### src/rtl/register_rx.sv
// -----------------------------------------------------------------------------
// register_rx
//   Serial receiver for a 4-bit word framed as: start (0), 4 data bits LSB
//   first, stop (1).  Each bit lasts CLKS_PER_BIT clock cycles.  The start
//   bit is re-checked half a bit after it is first seen.  Every later bit is
//   sampled one full bit period after the previous sample, so each sample
//   lands near the middle of its bit.
//
// Ports
//   clk        : single clock, rising edge
//   reset      : asynchronous, active-low reset
//   rx         : serial line, synchronous to clk, idles high
//   data_out   : last correctly received word
//   fn         : one-cycle pulse, frame received without error
//   frame_err  : one-cycle pulse, stop bit sampled as 0
//   busy       : high whenever the receiver is not idle
// -----------------------------------------------------------------------------
module register_rx #(
  parameter int CLKS_PER_BIT = 4
) (
  input  logic       clk,
  input  logic       reset,
  input  logic       rx,
  output logic [3:0] data_out,
  output logic       fn,
  output logic       frame_err,
  output logic       busy
);

  // The cycle counter only ever reaches CLKS_PER_BIT-1.
  localparam int             CW        = $clog2(CLKS_PER_BIT);
  localparam logic [CW-1:0]  CNT_ZERO  = CW'(0);
  localparam logic [CW-1:0]  CNT_ONE   = CW'(1);
  localparam logic [CW-1:0]  HALF_LAST = CW'(CLKS_PER_BIT / 2 - 1);
  localparam logic [CW-1:0]  BIT_LAST  = CW'(CLKS_PER_BIT - 1);

  typedef enum logic [2:0] {
    S_IDLE      = 3'd0,
    S_START     = 3'd1,
    S_DATA      = 3'd2,
    S_STOP      = 3'd3,
    S_WAIT_IDLE = 3'd4
  } state_t;

  state_t        r_state;
  logic [CW-1:0] r_cnt;
  logic [1:0]    r_bit;
  logic [3:0]    r_shift;
  logic [3:0]    r_data;
  logic          r_fn;
  logic          r_ferr;
  logic          r_busy;

  state_t        w_state_nxt;
  logic [CW-1:0] w_cnt_nxt;
  logic [1:0]    w_bit_nxt;
  logic [3:0]    w_shift_nxt;
  logic [3:0]    w_data_nxt;
  logic          w_fn_nxt;
  logic          w_ferr_nxt;
  logic          w_half_done;
  logic          w_bit_done;

  // r_cnt holds (edges since the last sample point) - 1, so a match here
  // means the current edge is the next sample point.
  assign w_half_done = (r_cnt == HALF_LAST);
  assign w_bit_done  = (r_cnt == BIT_LAST);

  // Next-state, counter, shift-register and output-pulse logic.
  always_comb begin
    w_state_nxt = r_state;
    w_cnt_nxt   = r_cnt;
    w_bit_nxt   = r_bit;
    w_shift_nxt = r_shift;
    w_data_nxt  = r_data;
    w_fn_nxt    = 1'b0;
    w_ferr_nxt  = 1'b0;
    case (r_state)
      S_IDLE: begin
        w_cnt_nxt = CNT_ZERO;
        w_bit_nxt = 2'd0;
        if (rx == 1'b0) begin
          w_state_nxt = S_START;
        end else begin
          w_state_nxt = S_IDLE;
        end
      end
      S_START: begin
        if (w_half_done) begin
          w_cnt_nxt = CNT_ZERO;
          // A line back high at mid-start is a glitch, not a frame.
          if (rx == 1'b0) begin
            w_state_nxt = S_DATA;
          end else begin
            w_state_nxt = S_IDLE;
          end
        end else begin
          w_cnt_nxt = r_cnt + CNT_ONE;
        end
      end
      S_DATA: begin
        if (w_bit_done) begin
          w_cnt_nxt          = CNT_ZERO;
          w_shift_nxt[r_bit] = rx;
          if (r_bit == 2'd3) begin
            w_bit_nxt   = 2'd0;
            w_state_nxt = S_STOP;
          end else begin
            w_bit_nxt   = r_bit + 2'd1;
          end
        end else begin
          w_cnt_nxt = r_cnt + CNT_ONE;
        end
      end
      S_STOP: begin
        if (w_bit_done) begin
          w_cnt_nxt = CNT_ZERO;
          if (rx == 1'b1) begin
            w_data_nxt  = r_shift;
            w_fn_nxt    = 1'b1;
            w_state_nxt = S_IDLE;
          end else begin
            w_ferr_nxt  = 1'b1;
            w_state_nxt = S_WAIT_IDLE;
          end
        end else begin
          w_cnt_nxt = r_cnt + CNT_ONE;
        end
      end
      S_WAIT_IDLE: begin
        // A broken line held low must not look like a stream of start bits.
        w_cnt_nxt = CNT_ZERO;
        if (rx == 1'b1) begin
          w_state_nxt = S_IDLE;
        end else begin
          w_state_nxt = S_WAIT_IDLE;
        end
      end
      default: begin
        w_state_nxt = S_IDLE;
        w_cnt_nxt   = CNT_ZERO;
        w_bit_nxt   = 2'd0;
      end
    endcase
  end

  // State, datapath and registered outputs.
  always_ff @(posedge clk or negedge reset) begin
    if (!reset) begin
      r_state <= S_IDLE;
      r_cnt   <= CNT_ZERO;
      r_bit   <= 2'd0;
      r_shift <= 4'h0;
      r_data  <= 4'h0;
      r_fn    <= 1'b0;
      r_ferr  <= 1'b0;
      r_busy  <= 1'b0;
    end else begin
      r_state <= w_state_nxt;
      r_cnt   <= w_cnt_nxt;
      r_bit   <= w_bit_nxt;
      r_shift <= w_shift_nxt;
      r_data  <= w_data_nxt;
      r_fn    <= w_fn_nxt;
      r_ferr  <= w_ferr_nxt;
      // Registered copy of (next state != IDLE) so busy tracks the state.
      r_busy  <= (w_state_nxt != S_IDLE);
    end
  end

  assign data_out  = r_data;
  assign fn        = r_fn;
  assign frame_err = r_ferr;
  assign busy      = r_busy;

endmodule

### config.mk
export PLATFORM = ihp-sg13g2
export DESIGN_NAME = register_rx
export DESIGN_NICKNAME = d
export VERILOG_FILES = /design/src/rtl/register_rx.sv
export SDC_FILE = /design/constraint.sdc
export NUM_CORES = 1
export LEC_CHECK = 0
export ABC_AREA = 1
export BUFFER_PORTS_ARGS = -buffer_cell sg13g2_buf_2
export CAP_MARGIN = 20
export CELL_PAD_IN_SITES_DETAIL_PLACEMENT = 0
export CELL_PAD_IN_SITES_GLOBAL_PLACEMENT = 1
export CORE_AREA = 24 24 87 90
export DETAILED_ROUTE_END_ITERATION = 7
export DIE_AREA = 0 0 111 114
export GPL_TIMING_DRIVEN = 0
export PLACE_DENSITY_LB_ADDON = 0.1
export SLEW_MARGIN = 20
export SYNTH_ARGS = -nofsm -noshare
export SYNTH_HDL_FRONTEND = slang
export SYNTH_SLANG_ARGS = --single-unit
### constraint.sdc
create_clock -name clk -period 0.8 [get_ports clk]
set_input_delay 0.08 -clock clk [delete_from_list [all_inputs] [get_ports clk]]
set_output_delay 0.08 -clock clk [all_outputs]
set_load 0.05 [all_outputs]
==> impl_metrics.prom, run 1 <==
# TYPE chip_impl_metric gauge
chip_impl_info{name="run_status",value="finished, violations left"} 1
chip_impl_info{name="failed_checks",value="setup timing"} 1
chip_impl_metric{name="clock-sinks",unit=""} 18
chip_impl_metric{name="vdd_ir_drop_max",unit="mV"} 11.30
chip_impl_metric{name="dp_cell_count",unit=""} 105
chip_impl_metric{name="power_leakage",unit="nW"} 130.4
chip_impl_metric{name="fillCellCount",unit=""} 242
chip_impl_metric{name="timing.critical_path.fanout_max",unit=""} 5
chip_impl_metric{name="synth_cell_types",unit=""} 17
chip_impl_metric{name="synthCells",unit=""} 92
chip_impl_metric{name="synth_warnings",unit=""} 1
chip_impl_metric{name="grt_antenna_before_repair",unit=""} 0
chip_impl_metric{name="vias_per_cell",unit=""} 5.537
chip_impl_metric{name="grt-ovfl-total",unit=""} 0
chip_impl_metric{name="num_tap_cells",unit=""} 0
chip_impl_metric{name="post_route_cells_drive_above_1_share",unit=""} 0.3171
chip_impl_metric{name="route.detailed.drc",unit=""} 0
chip_impl_metric{name="insertion_delay",unit="ps"} 190
chip_impl_metric{name="cts.path.max_buffers",unit=""} 2
chip_impl_metric{name="dr_wl_metal4",unit="um"} 28
chip_impl_info{name="hp-class",value="input port to register"} 1
chip_impl_metric{name="final-setup-viol-count",unit=""} 8
chip_impl_info{name="yosys-top-cells-count",value="dfrbpq_1, nand2_1, inv_1"} 1
chip_impl_metric{name="initial_utilization",unit=""} 0.3888
chip_impl_info{name="rsz0062_at_grt",value="yes"} 1
chip_impl_info{name="min-delay-start",value="rx"} 1
chip_impl_metric{name="synth.top_cell.area_share",unit=""} 0.5963
chip_impl_metric{name="place_congestion",unit=""} 0.4776
chip_impl_metric{name="num_rows",unit=""} 16
chip_impl_metric{name="fmax",unit="MHz"} 1194
chip_impl_metric{name="global_route.usage.total",unit=""} 0.02917
chip_impl_metric{name="die_w",unit="um"} 111
chip_impl_metric{name="switching_share",unit=""} 0.3061
chip_impl_metric{name="avgSynthCellArea",unit="um2"} 16.07
chip_impl_metric{name="vias",unit=""} 681
chip_impl_metric{name="floorplan.core_area",unit="mm2"} 0.003803
chip_impl_metric{name="setup_total_negative_slack",unit="ps"} -144.8
chip_impl_metric{name="metal3_length",unit="um"} 1141
chip_impl_metric{name="area_growth_synth_to_finish",unit="%"} 22.21
chip_impl_metric{name="finish.utilization",unit=""} 0.4752
chip_impl_metric{name="firstDrtPassIters",unit=""} 4
chip_impl_metric{name="clock_transition_at_path_regs",unit="ps"} 60
chip_impl_info{name="synthTopCellsByArea",value="dfrbpq_1, nand2_1, o21ai_1"} 1
chip_impl_metric{name="htree_levels",unit=""} 2
chip_impl_info{name="r2r_start",value="r_state[2]$_DFF_PN0_"} 1
chip_impl_metric{name="antenna_cells",unit=""} 0
chip_impl_metric{name="drt-initial-drc-count",unit=""} 41
chip_impl_info{name="clockRootBuffer",value="buf_2"} 1
chip_impl_metric{name="multi_input_area",unit="um2"} 551.6
chip_impl_metric{name="clock_power_share",unit=""} 0.110
chip_impl_metric{name="drt-total-wl",unit="um"} 2431
chip_impl_metric{name="mappedNetlistNets",unit=""} 95
chip_impl_metric{name="whs_path_depth",unit=""} 3
chip_impl_metric{name="timing.reg2reg.worst_path_depth",unit=""} 6
chip_impl_metric{name="worst-slew-pin-transition",unit="ps"} 232.3
chip_impl_metric{name="timing.max_slew.rel_slack",unit=""} 0.9074
chip_impl_metric{name="worst_slack",unit="ps"} -37.41
chip_impl_metric{name="place.detailed.hpwl",unit="um"} 1740
chip_impl_info{name="post_synthesis_cell_type_with_the_largest_combined_area",value="dfrbpq_1"} 1
chip_impl_metric{name="reg_power_frac",unit=""} 0.586
chip_impl_metric{name="wirelength_metal2",unit="um"} 1261
chip_impl_metric{name="cts_buffers",unit=""} 5
chip_impl_info{name="start_kind",value="register"} 1
chip_impl_metric{name="grt_max_degree",unit=""} 9
chip_impl_metric{name="register_area",unit="um2"} 890.9
chip_impl_metric{name="postSynthRegisterBits",unit=""} 18
chip_impl_metric{name="pwr_density_cell",unit="mW/mm2"} 1692
chip_impl_info{name="clock_tree_from_tritoncts",value="done"} 1
chip_impl_metric{name="top_level_ports",unit=""} 10
chip_impl_metric{name="combined_area_of_all_synthesized_cells",unit="mm2"} 0.001479
chip_impl_metric{name="drv.max_cap_violation_count",unit=""} 0
chip_impl_metric{name="post_layout_nonfiller_instances",unit=""} 123
chip_impl_metric{name="cellInternalPower",unit="W"} 0.002121
chip_impl_metric{name="wp_data_required",unit="ps"} 870
chip_impl_metric{name="final_max_slew_viol_count",unit=""} 0
chip_impl_metric{name="ant_nets",unit=""} 0
chip_impl_metric{name="placement.io_buffers",unit=""} 9
chip_impl_metric{name="final-hold-violation-count",unit=""} 0
chip_impl_metric{name="maximum_clock_skew_at_final_layout",unit="ps"} 6.040
chip_impl_metric{name="die_area",unit="mm2"} 0.01265
chip_impl_info{name="cp-end-kind",value="register"} 1
chip_impl_metric{name="number_of_max_fanout_violations_in_the_final_report",unit=""} 0
chip_impl_metric{name="power.share.combinational",unit=""} 0.304
chip_impl_metric{name="num-nets-final",unit=""} 126
chip_impl_metric{name="switching_power",unit="W"} 0.0009361
chip_impl_metric{name="first_global_vias",unit=""} 691
chip_impl_metric{name="final_min_period_over_clock_period",unit=""} 1.047
chip_impl_metric{name="critical_path_arrival",unit="ps"} 910
chip_impl_metric{name="routed_wire_length_per_instance",unit="um"} 19.76
chip_impl_info{name="ys.flop_type",value="dfrbpq_1"} 1
chip_impl_metric{name="synth_sequential_area_ratio",unit=""} 0.5963
chip_impl_info{name="crit_path_start",value="r_state[2]$_DFF_PN0_"} 1
chip_impl_metric{name="chipHeight",unit="um"} 114
chip_impl_info{name="timing.setup.critical_path_class",value="register to register"} 1
chip_impl_metric{name="finalWorstPathRequiredPeriod",unit="ps"} 837.4
chip_impl_metric{name="p_total",unit="W"} 0.003058
chip_impl_metric{name="global_route_wire_length_before_repair",unit="um"} 3859
[registers in the layout, summed over array words and instances, names as in the netlist]
name       count
data_out       4
r_shift        4
r_state        3
r_bit          2
r_cnt          2
busy           1
fn             1
frame_err      1
[worst paths after layout]
| path | end | slack (ps) |
|---|---|---|
| worst max-delay path | busy$_DFF_PN0_ | -40 |
| worst min-delay path | r_shift[3]$_DFFE_PN0P_ | 120 |
| worst max register to register | busy$_DFF_PN0_ | -40 |
| worst min register to register | r_cnt[0]$_DFF_PN0_ | 280 |
| max in group asynchronous | busy$_DFF_PN0_ | 230 |
| min in group asynchronous | r_bit[1]$_DFFE_PN0P_ | 260 |
[worst max-delay path, cell delays in order, from the launching register on]
cell	delay [ps]
dfrbpq_2	230
inv_4	40
nand3_1	110
buf_2	110
nor3_2	120
nor2_2	70
nand3_1	40
[power groups by stage]
stage / clock network [W] / registers (W) / logic (W)
final: 0.000335 / 0.00179 / 0.000931
after global routing: 0.000380 / 0.00182 / 0.00103
after CTS: 0.000345 / 0.00178 / 0.000895
after detailed placement: 0 / 0.00179 / 0.000793
after floorplan: 0 / 0.00194 / 0.000405
after global placement: 0 / 0.00178 / 0.000789
[stage by stage]
step / hold WS, ps / cell area, um2 / setup slack, ps
2_1_floorplan: 147.3 / 1479 / 41.18
5_1_grt: 105.5 / 1807 / -92.87
6_report: 115.7 / 1807 / -37.41
3_3_place_gp: 276.8 / 1560 / -91.08
3_5_place_dp: 281.4 / 1589 / -143.5
4_1_cts: 87.06 / 1769 / -19.76
[area by class of cell]
class | instances | share of cell area
multi-input combinational | 59 | 0.3052
clock buffer | 5 | 0.02510
clock inverter | 2 | 0.006024
sequential | 18 | 0.4930
inverter | 15 | 0.05422
timing repair buffer | 24 | 0.1165
[metal layers]
layer	vias up	part of all wire	GRT usage
Metal3	4	0.47	0.05115
Metal5	-	0	0
Metal1	369	-	-
Metal4	0	0.012	0
Metal2	308	0.52	0.06749
[placed cells by master, fill, tap and decap left out, types with 2 or more instances in the layout]
master / instances
nand3_1: 5
nor3_2: 2
nand3b_1: 2
inv_4: 3
nor2_2: 7
nor2_1: 3
o21ai_1: 11
nand2b_1: 2
dfrbpq_2: 5
inv_1: 14
buf_2: 16
nand2_1: 17
nand2_2: 3
buf_1: 12
dfrbpq_1: 13
a21oi_1: 2
[repair_timing]
item | CTS | global route
hold buffers | 0 | 0
setup endpoints to repair | 15 | 14
pin swaps | 6 | 5
setup buffers | 8 | 3
resized for setup | 19 | 4
gates cloned | 0 | 0
[logic make-up after synthesis]
| logic type | share of synthesized area |
|---|---|
| AOI/OAI and AO/OA | 0.09323 |
| buffers and inverters | 0.05890 |
| and+or+nand+nor | 0.2515 |
| DFF | 0.5963 |
Power figures use the tool's default switching activity.
==> run 2, diff against run 1 <==
--- a/config.mk
+++ b/config.mk
@@ -7,10 +7,10 @@
 export LEC_CHECK = 0
 export ABC_AREA = 1
 export BUFFER_PORTS_ARGS = -buffer_cell sg13g2_buf_2
-export CAP_MARGIN = 20
 export CELL_PAD_IN_SITES_DETAIL_PLACEMENT = 0
 export CELL_PAD_IN_SITES_GLOBAL_PLACEMENT = 1
 export CORE_AREA = 24 24 87 90
+export CTS_BUF_LIST = sg13g2_buf_8
 export DETAILED_ROUTE_END_ITERATION = 7
 export DIE_AREA = 0 0 111 114
 export GPL_TIMING_DRIVEN = 0
==> impl_metrics.prom, run 2 (synthesis results as in run 1) <==
# TYPE chip_impl_metric gauge
chip_impl_info{name="run_status",value="finished, violations left"} 1
chip_impl_info{name="failed_checks",value="setup timing"} 1
chip_impl_metric{name="top_level_ports",unit=""} 10
chip_impl_metric{name="timing.max_slew.rel_slack",unit=""} 0.9067
chip_impl_metric{name="worst-slew-pin-transition",unit="ps"} 234.0
chip_impl_metric{name="place_congestion",unit=""} 0.4776
chip_impl_info{name="clock_tree_from_tritoncts",value="done"} 1
chip_impl_metric{name="cts.path.max_buffers",unit=""} 2
chip_impl_metric{name="placement.io_buffers",unit=""} 9
chip_impl_metric{name="final-hold-violation-count",unit=""} 0
chip_impl_metric{name="post_layout_nonfiller_instances",unit=""} 120
chip_impl_metric{name="vdd_ir_drop_max",unit="mV"} 14.89
chip_impl_metric{name="firstDrtPassIters",unit=""} 4
chip_impl_metric{name="routed_wire_length_per_instance",unit="um"} 19.80
chip_impl_metric{name="power_leakage",unit="nW"} 128.5
chip_impl_info{name="mostFrequentLayoutCells",value="nand2_1, inv_1, dfrbpq_1"} 1
chip_impl_metric{name="num-nets-final",unit=""} 123
chip_impl_metric{name="critical_path_arrival",unit="ps"} 820
chip_impl_metric{name="use_metal3",unit=""} 0.05058
chip_impl_metric{name="grt-ovfl-total",unit=""} 0
chip_impl_metric{name="insertion_delay",unit="ps"} 140
chip_impl_metric{name="grt_max_degree",unit=""} 9
chip_impl_metric{name="maximum_clock_skew_at_final_layout",unit="ps"} 2.048
chip_impl_metric{name="cts_buffers",unit=""} 5
chip_impl_metric{name="number_of_max_fanout_violations_in_the_final_report",unit=""} 0
chip_impl_metric{name="num_rows",unit=""} 16
chip_impl_info{name="clockRootBuffer",value="buf_8"} 1
chip_impl_metric{name="vias",unit=""} 676
chip_impl_metric{name="route.detailed.drc",unit=""} 0
chip_impl_metric{name="fmax",unit="MHz"} 1233
chip_impl_metric{name="global_route_wire_length_before_repair",unit="um"} 3816
chip_impl_metric{name="drt-total-wl",unit="um"} 2376
chip_impl_metric{name="final_max_slew_viol_count",unit=""} 0
chip_impl_metric{name="finish.utilization",unit=""} 0.4886
chip_impl_metric{name="global_route.usage.total",unit=""} 0.02901
chip_impl_metric{name="htree_levels",unit=""} 2
chip_impl_info{name="hp-class",value="input port to register"} 1
chip_impl_metric{name="chipHeight",unit="um"} 114
chip_impl_info{name="cp-end-kind",value="register"} 1
chip_impl_metric{name="grt_antenna_before_repair",unit=""} 0
chip_impl_metric{name="wp_data_required",unit="ps"} 810
chip_impl_metric{name="fillCellCount",unit=""} 241
chip_impl_metric{name="clock_transition_at_path_regs",unit="ps"} 30
chip_impl_metric{name="die_w",unit="um"} 111
chip_impl_metric{name="detailedPlace.worstSlack",unit="ps"} -143.5
chip_impl_metric{name="num_tap_cells",unit=""} 0
chip_impl_info{name="final_common_cell",value="nand2_1"} 1
chip_impl_metric{name="floorplan.core_area",unit="mm2"} 0.003803
chip_impl_metric{name="dp_cell_count",unit=""} 105
chip_impl_metric{name="timing.critical_path.fanout_max",unit=""} 5
chip_impl_info{name="start_kind",value="register"} 1
chip_impl_metric{name="final_min_period_over_clock_period",unit=""} 1.014
chip_impl_metric{name="grtUsagemetal4",unit=""} 0
chip_impl_metric{name="die_area",unit="mm2"} 0.01265
chip_impl_metric{name="antenna_cells",unit=""} 0
chip_impl_info{name="grt-busiest-layer",value="Metal2"} 1
chip_impl_metric{name="use_metal2",unit=""} 0.06749
chip_impl_metric{name="area_growth_synth_to_finish",unit="%"} 25.64
chip_impl_metric{name="setup.reg_to_reg.worst_slack",unit="ps"} -10
chip_impl_metric{name="vias_per_cell",unit=""} 5.633
chip_impl_info{name="timing.setup.critical_path_class",value="register to register"} 1
chip_impl_metric{name="first_global_vias",unit=""} 670
chip_impl_metric{name="drt-initial-drc-count",unit=""} 53
chip_impl_metric{name="pwr_density_cell",unit="mW/mm2"} 1846
chip_impl_metric{name="final-setup-viol-count",unit=""} 1
chip_impl_info{name="rsz0062_at_grt",value="yes"} 1
chip_impl_metric{name="worst_slack",unit="ps"} -11.06
chip_impl_metric{name="drv.max_cap_violation_count",unit=""} 0
chip_impl_metric{name="place.detailed.hpwl",unit="um"} 1740
chip_impl_metric{name="clock-sinks",unit=""} 18
chip_impl_metric{name="initial_utilization",unit=""} 0.3888
chip_impl_metric{name="post_route_cells_drive_above_1_share",unit=""} 0.3333
chip_impl_metric{name="finalWorstPathRequiredPeriod",unit="ps"} 811.1
chip_impl_metric{name="ant_nets",unit=""} 0
## run 2: cell types whose count changed in the layout (fill, tap and decap cells not counted), moves of 2 or more
cell / before / now
nand2_1: 17 / 15
buf_1: 12 / 9
buf_2: 16 / 11
nand2_2: 3 / 5
buf_8: 1 / 6
## run 2: cell type report
cell class	instances	area, um2	area share
clock buffer	5	117.9	0.06348
clock inverter	2	10.89	0.005859
inverter	15	94.35	0.05078
multi-input combinational	59	555.2	0.2988
sequential	18	890.9	0.4795
timing repair buffer	21	188.7	0.1016
## run 2: worst paths after layout
check                      cells past startpoint            startpoint                    to
min reg2reg                                    1    r_cnt[0]$_DFF_PN0_    r_cnt[0]$_DFF_PN0_
max reg2reg                                    5  r_state[1]$_DFF_PN0_  r_bit[1]$_DFFE_PN0P_
min                                            2                    rx   frame_err$_DFF_PN0_
max in group asynchronous                      3                 reset        busy$_DFF_PN0_
max                                            5  r_state[1]$_DFF_PN0_  r_bit[1]$_DFFE_PN0P_
min in group asynchronous                      2                 reset  r_state[1]$_DFF_PN0_
## run 2: power breakdown
part | switching, W | internal, W
combinational | 0.000574 | 0.000337
sequential | 0.000151 | 0.00166
clock | 0.000245 | 0.000467
## run 2: worst max-delay path, stage by stage (launching register included)
cell	delay [ps]
dfrbpq_2	220
inv_4	40
nor3_2	140
buf_2	120
nand3b_1	80
o21ai_1	80
## run 2: metal layers
layer / routed length, um / vias to the layer above
Metal2: 1233 / 306
Metal4: 11 / 0
Metal5: 0 / -
Metal3: 1131 / 2
Metal1: - / 368
## run 2: what timing repair did
action,4_1_cts,5_1_grt
setup buffers,4,4
resized for setup,17,6
endpoints found under the setup margin,14,13
hold buffers,0,0
pin swaps,5,4
## run 2: through the flow
stage / setup TNS (ps) / cell area (um2) / total power [W] / hold WS [ps]
2_1_floorplan: 0 / 1479 / 0.002346 / 147.3
3_3_place_gp: -646.4 / 1560 / 0.002573 / 276.8
3_5_place_dp: -969.6 / 1589 / 0.002580 / 281.4
4_1_cts: -3.065 / 1804 / 0.003395 / 141.4
5_1_grt: -551.6 / 1858 / 0.003611 / 171.5
6_report: -11.06 / 1858 / 0.003430 / 156.5
==> run 3, diff against run 2 <==
--- a/config.mk
+++ b/config.mk
@@ -11,6 +11,7 @@
 export CELL_PAD_IN_SITES_GLOBAL_PLACEMENT = 1
 export CORE_AREA = 24 24 87 90
 export CTS_BUF_LIST = sg13g2_buf_8
+export CTS_CLUSTER_DIAMETER = 80
 export DETAILED_ROUTE_END_ITERATION = 7
 export DIE_AREA = 0 0 111 114
 export GPL_TIMING_DRIVEN = 0
==> constraint.sdc (replaced) <==
create_clock -name clk -period 0.88 [get_ports clk]
set_input_delay 0.088 -clock clk [delete_from_list [all_inputs] [get_ports clk]]
set_output_delay 0.088 -clock clk [all_outputs]
set_load 0.05 [all_outputs]
==> impl_metrics.prom, run 3 (synthesis results as in run 1) <==
# TYPE chip_impl_metric gauge
chip_impl_info{name="run_status",value="complete, no violations"} 1
chip_impl_metric{name="drt-total-wl",unit="um"} 2410
chip_impl_info{name="hp-class",value="input port to register"} 1
chip_impl_metric{name="fmax",unit="MHz"} 1218
chip_impl_metric{name="ant_nets",unit=""} 0
chip_impl_metric{name="metal3_length",unit="um"} 1112
chip_impl_info{name="r2r_start",value="r_state[2]$_DFF_PN0_"} 1
chip_impl_info{name="crit_path_top_delay_cell",value="dfrbpq_2"} 1
chip_impl_info{name="cp_cell_sequence",value="inv_4 > nand3_1 > buf_1 > nor3_2 > nor2_1 > nand3_1"} 1
chip_impl_metric{name="finalWorstPathRequiredPeriod",unit="ps"} 820.8
chip_impl_metric{name="setup_total_negative_slack",unit="ps"} 0
chip_impl_metric{name="pwr_density_cell",unit="mW/mm2"} 1682
chip_impl_metric{name="die_w",unit="um"} 111
chip_impl_metric{name="clock-sinks",unit=""} 18
chip_impl_metric{name="place_congestion",unit=""} 0.4776
chip_impl_metric{name="final-hold-violation-count",unit=""} 0
chip_impl_metric{name="hold-worst-slack",unit="ps"} 155.2
chip_impl_metric{name="timing.max_slew.rel_slack",unit=""} 0.9075
chip_impl_metric{name="drv.max_cap_violation_count",unit=""} 0
chip_impl_metric{name="antenna_cells",unit=""} 0
chip_impl_info{name="crit_path_start",value="r_state[2]$_DFF_PN0_"} 1
chip_impl_info{name="min-delay-start",value="rx"} 1
chip_impl_metric{name="fillCellCount",unit=""} 242
chip_impl_metric{name="route.detailed.drc",unit=""} 0
chip_impl_metric{name="power_leakage",unit="nW"} 130.9
chip_impl_metric{name="cts_buffers",unit=""} 5
chip_impl_info{name="clock_tree_from_tritoncts",value="done"} 1
chip_impl_metric{name="die_area",unit="mm2"} 0.01265
chip_impl_info{name="timing.critical_path.max_delay_family",value="simple AND/OR/NAND/NOR gates"} 1
chip_impl_metric{name="top_level_ports",unit=""} 10
chip_impl_metric{name="place.detailed.hpwl",unit="um"} 1740
chip_impl_info{name="start_kind",value="register"} 1
chip_impl_info{name="final_common_cell",value="nand2_1"} 1
chip_impl_metric{name="insertion_delay",unit="ps"} 140
chip_impl_metric{name="floorplan.core_area",unit="mm2"} 0.003803
chip_impl_metric{name="clock_transition_at_path_regs",unit="ps"} 30
chip_impl_metric{name="maximum_clock_skew_at_final_layout",unit="ps"} 1.361
chip_impl_metric{name="final-setup-viol-count",unit=""} 0
chip_impl_metric{name="placement.io_buffers",unit=""} 9
chip_impl_metric{name="number_of_max_fanout_violations_in_the_final_report",unit=""} 0
chip_impl_metric{name="vias",unit=""} 644
chip_impl_metric{name="post_cts_hold_buffer_count",unit=""} 0
chip_impl_metric{name="register_area",unit="um2"} 887.2
chip_impl_metric{name="num-nets-final",unit=""} 121
chip_impl_metric{name="num_tap_cells",unit=""} 0
chip_impl_info{name="mostFrequentLayoutCells",value="nand2_1, dfrbpq_1, inv_1"} 1
chip_impl_metric{name="grt_max_degree",unit=""} 9
chip_impl_metric{name="timing.reg2reg.worst_path_depth",unit=""} 6
chip_impl_metric{name="drt-initial-drc-count",unit=""} 63
chip_impl_metric{name="critPathBufInv",unit=""} 2
chip_impl_metric{name="grt-ovfl-total",unit=""} 0
chip_impl_metric{name="num_rows",unit=""} 16
chip_impl_metric{name="vias_per_cell",unit=""} 5.458
chip_impl_metric{name="global_route_wire_length_before_repair",unit="um"} 3794
chip_impl_metric{name="critical_path_arrival",unit="ps"} 840
chip_impl_metric{name="final_min_period_over_clock_period",unit=""} 0.9327
chip_impl_metric{name="firstDrtPassIters",unit=""} 3
chip_impl_metric{name="final_max_slew_viol_count",unit=""} 0
chip_impl_metric{name="routed_wire_length_per_instance",unit="um"} 20.42
chip_impl_metric{name="p_total",unit="W"} 0.003061
chip_impl_metric{name="cp_slowest_stage_delay",unit="ps"} 210
chip_impl_metric{name="chipHeight",unit="um"} 114
chip_impl_metric{name="vdd_ir_drop_max",unit="mV"} 12.16
chip_impl_metric{name="dr_wl_metal4",unit="um"} 5
chip_impl_metric{name="post_route_cells_drive_above_1_share",unit=""} 0.2797
chip_impl_metric{name="setup.reg_to_reg.worst_slack",unit="ps"} 60
chip_impl_metric{name="worst-slew-pin-transition",unit="ps"} 232.0
chip_impl_metric{name="multi_input_area",unit="um2"} 540.7
chip_impl_metric{name="global_route.usage.total",unit=""} 0.02884
chip_impl_metric{name="area_growth_synth_to_finish",unit="%"} 23.07
chip_impl_info{name="timing.setup.critical_path_class",value="register to register"} 1
chip_impl_info{name="clockRootBuffer",value="buf_8"} 1
chip_impl_info{name="cp_common_cell",value="nand3_1"} 1
chip_impl_metric{name="timing.critical_path.fanout_max",unit=""} 5
chip_impl_info{name="whs_endpoint",value="frame_err$_DFF_PN0_"} 1
chip_impl_info{name="cp-end-kind",value="register"} 1
chip_impl_info{name="regToRegEndpoint",value="busy$_DFF_PN0_"} 1
chip_impl_metric{name="htree_levels",unit=""} 2
chip_impl_metric{name="wirelength_metal2",unit="um"} 1292
chip_impl_metric{name="wp_data_required",unit="ps"} 900
chip_impl_metric{name="first_global_vias",unit=""} 672
chip_impl_metric{name="whs_path_depth",unit=""} 2
chip_impl_metric{name="cts.path.max_buffers",unit=""} 2
chip_impl_metric{name="initial_utilization",unit=""} 0.3888
chip_impl_metric{name="grt_antenna_before_repair",unit=""} 0
==> run 3: changes by cell type in the layout (fill, tap and decap cells not counted), sizes merged <==
cell / previous run / this run
buf: 26 / 24
==> run 3: metal layers <==
layer   global-route usage  share of wire
Metal2             0.06518           0.54
Metal3             0.05172           0.46
Metal5                   0              0
Metal4                   0         0.0021
==> run 3: stage by stage <==
| stage | std cells | util | instance area, um2 | worst slack, ps |
|---|---|---|---|---|
| final | 118 | 0.4785 | 1820 | 59.18 |
| after global routing | 118 | 0.4785 | 1820 | -19.30 |
| after CTS | 113 | 0.4547 | 1729 | 3.013 |
| after detailed placement | 105 | 0.4179 | 1589 | -63.48 |
| after global placement | 101 | 0.4103 | 1560 | -11.08 |
| after floorplan | 92 | - | 1479 | 121.2 |
==> run 3: final cells by class <==
cell class                 count  share of cell area
inverter                      15             0.04985
timing repair buffer          19             0.09472
clock buffer                   5             0.06481
sequential                    18              0.4875
multi-input combinational     59              0.2971
clock inverter                 2            0.005982
==> run 3: how the worst max path moves through the flow <==
stage / end / slack (ps) / depth (start not counted)
after floorplan: data_out[0]$_DFFE_PN0P_ / 120 / 4
after global placement: busy$_DFF_PN0_ / -10 / 5
after detailed placement: data_out[3]$_DFFE_PN0P_ / -60 / 5
after CTS: r_state[0]$_DFF_PN0_ / 3 / 6
after global routing: busy$_DFF_PN0_ / -20 / 6
final: busy$_DFF_PN0_ / 60 / 6
==> run 3: repair_timing <==
action	4_1_cts	5_1_grt
resized for setup	2	14
pin swaps	1	4
endpoints found under the setup margin	6	14
setup buffers	1	5
gates cloned	0	0
==> run 3: power breakdown <==
group | internal [W] | switching, W
clock network | 0.000424 | 0.000222
registers | 0.00150 | 0.000131
logic | 0.000272 | 0.000515
total | 0.00219 | 0.000867
==> run 3: worst reg2reg max path, stage delays in order (launching register included) <==
cell	delay, ps
dfrbpq_2	210
inv_4	40
nand3_1	120
buf_1	110
nor3_2	90
nor2_1	80
nand3_1	50
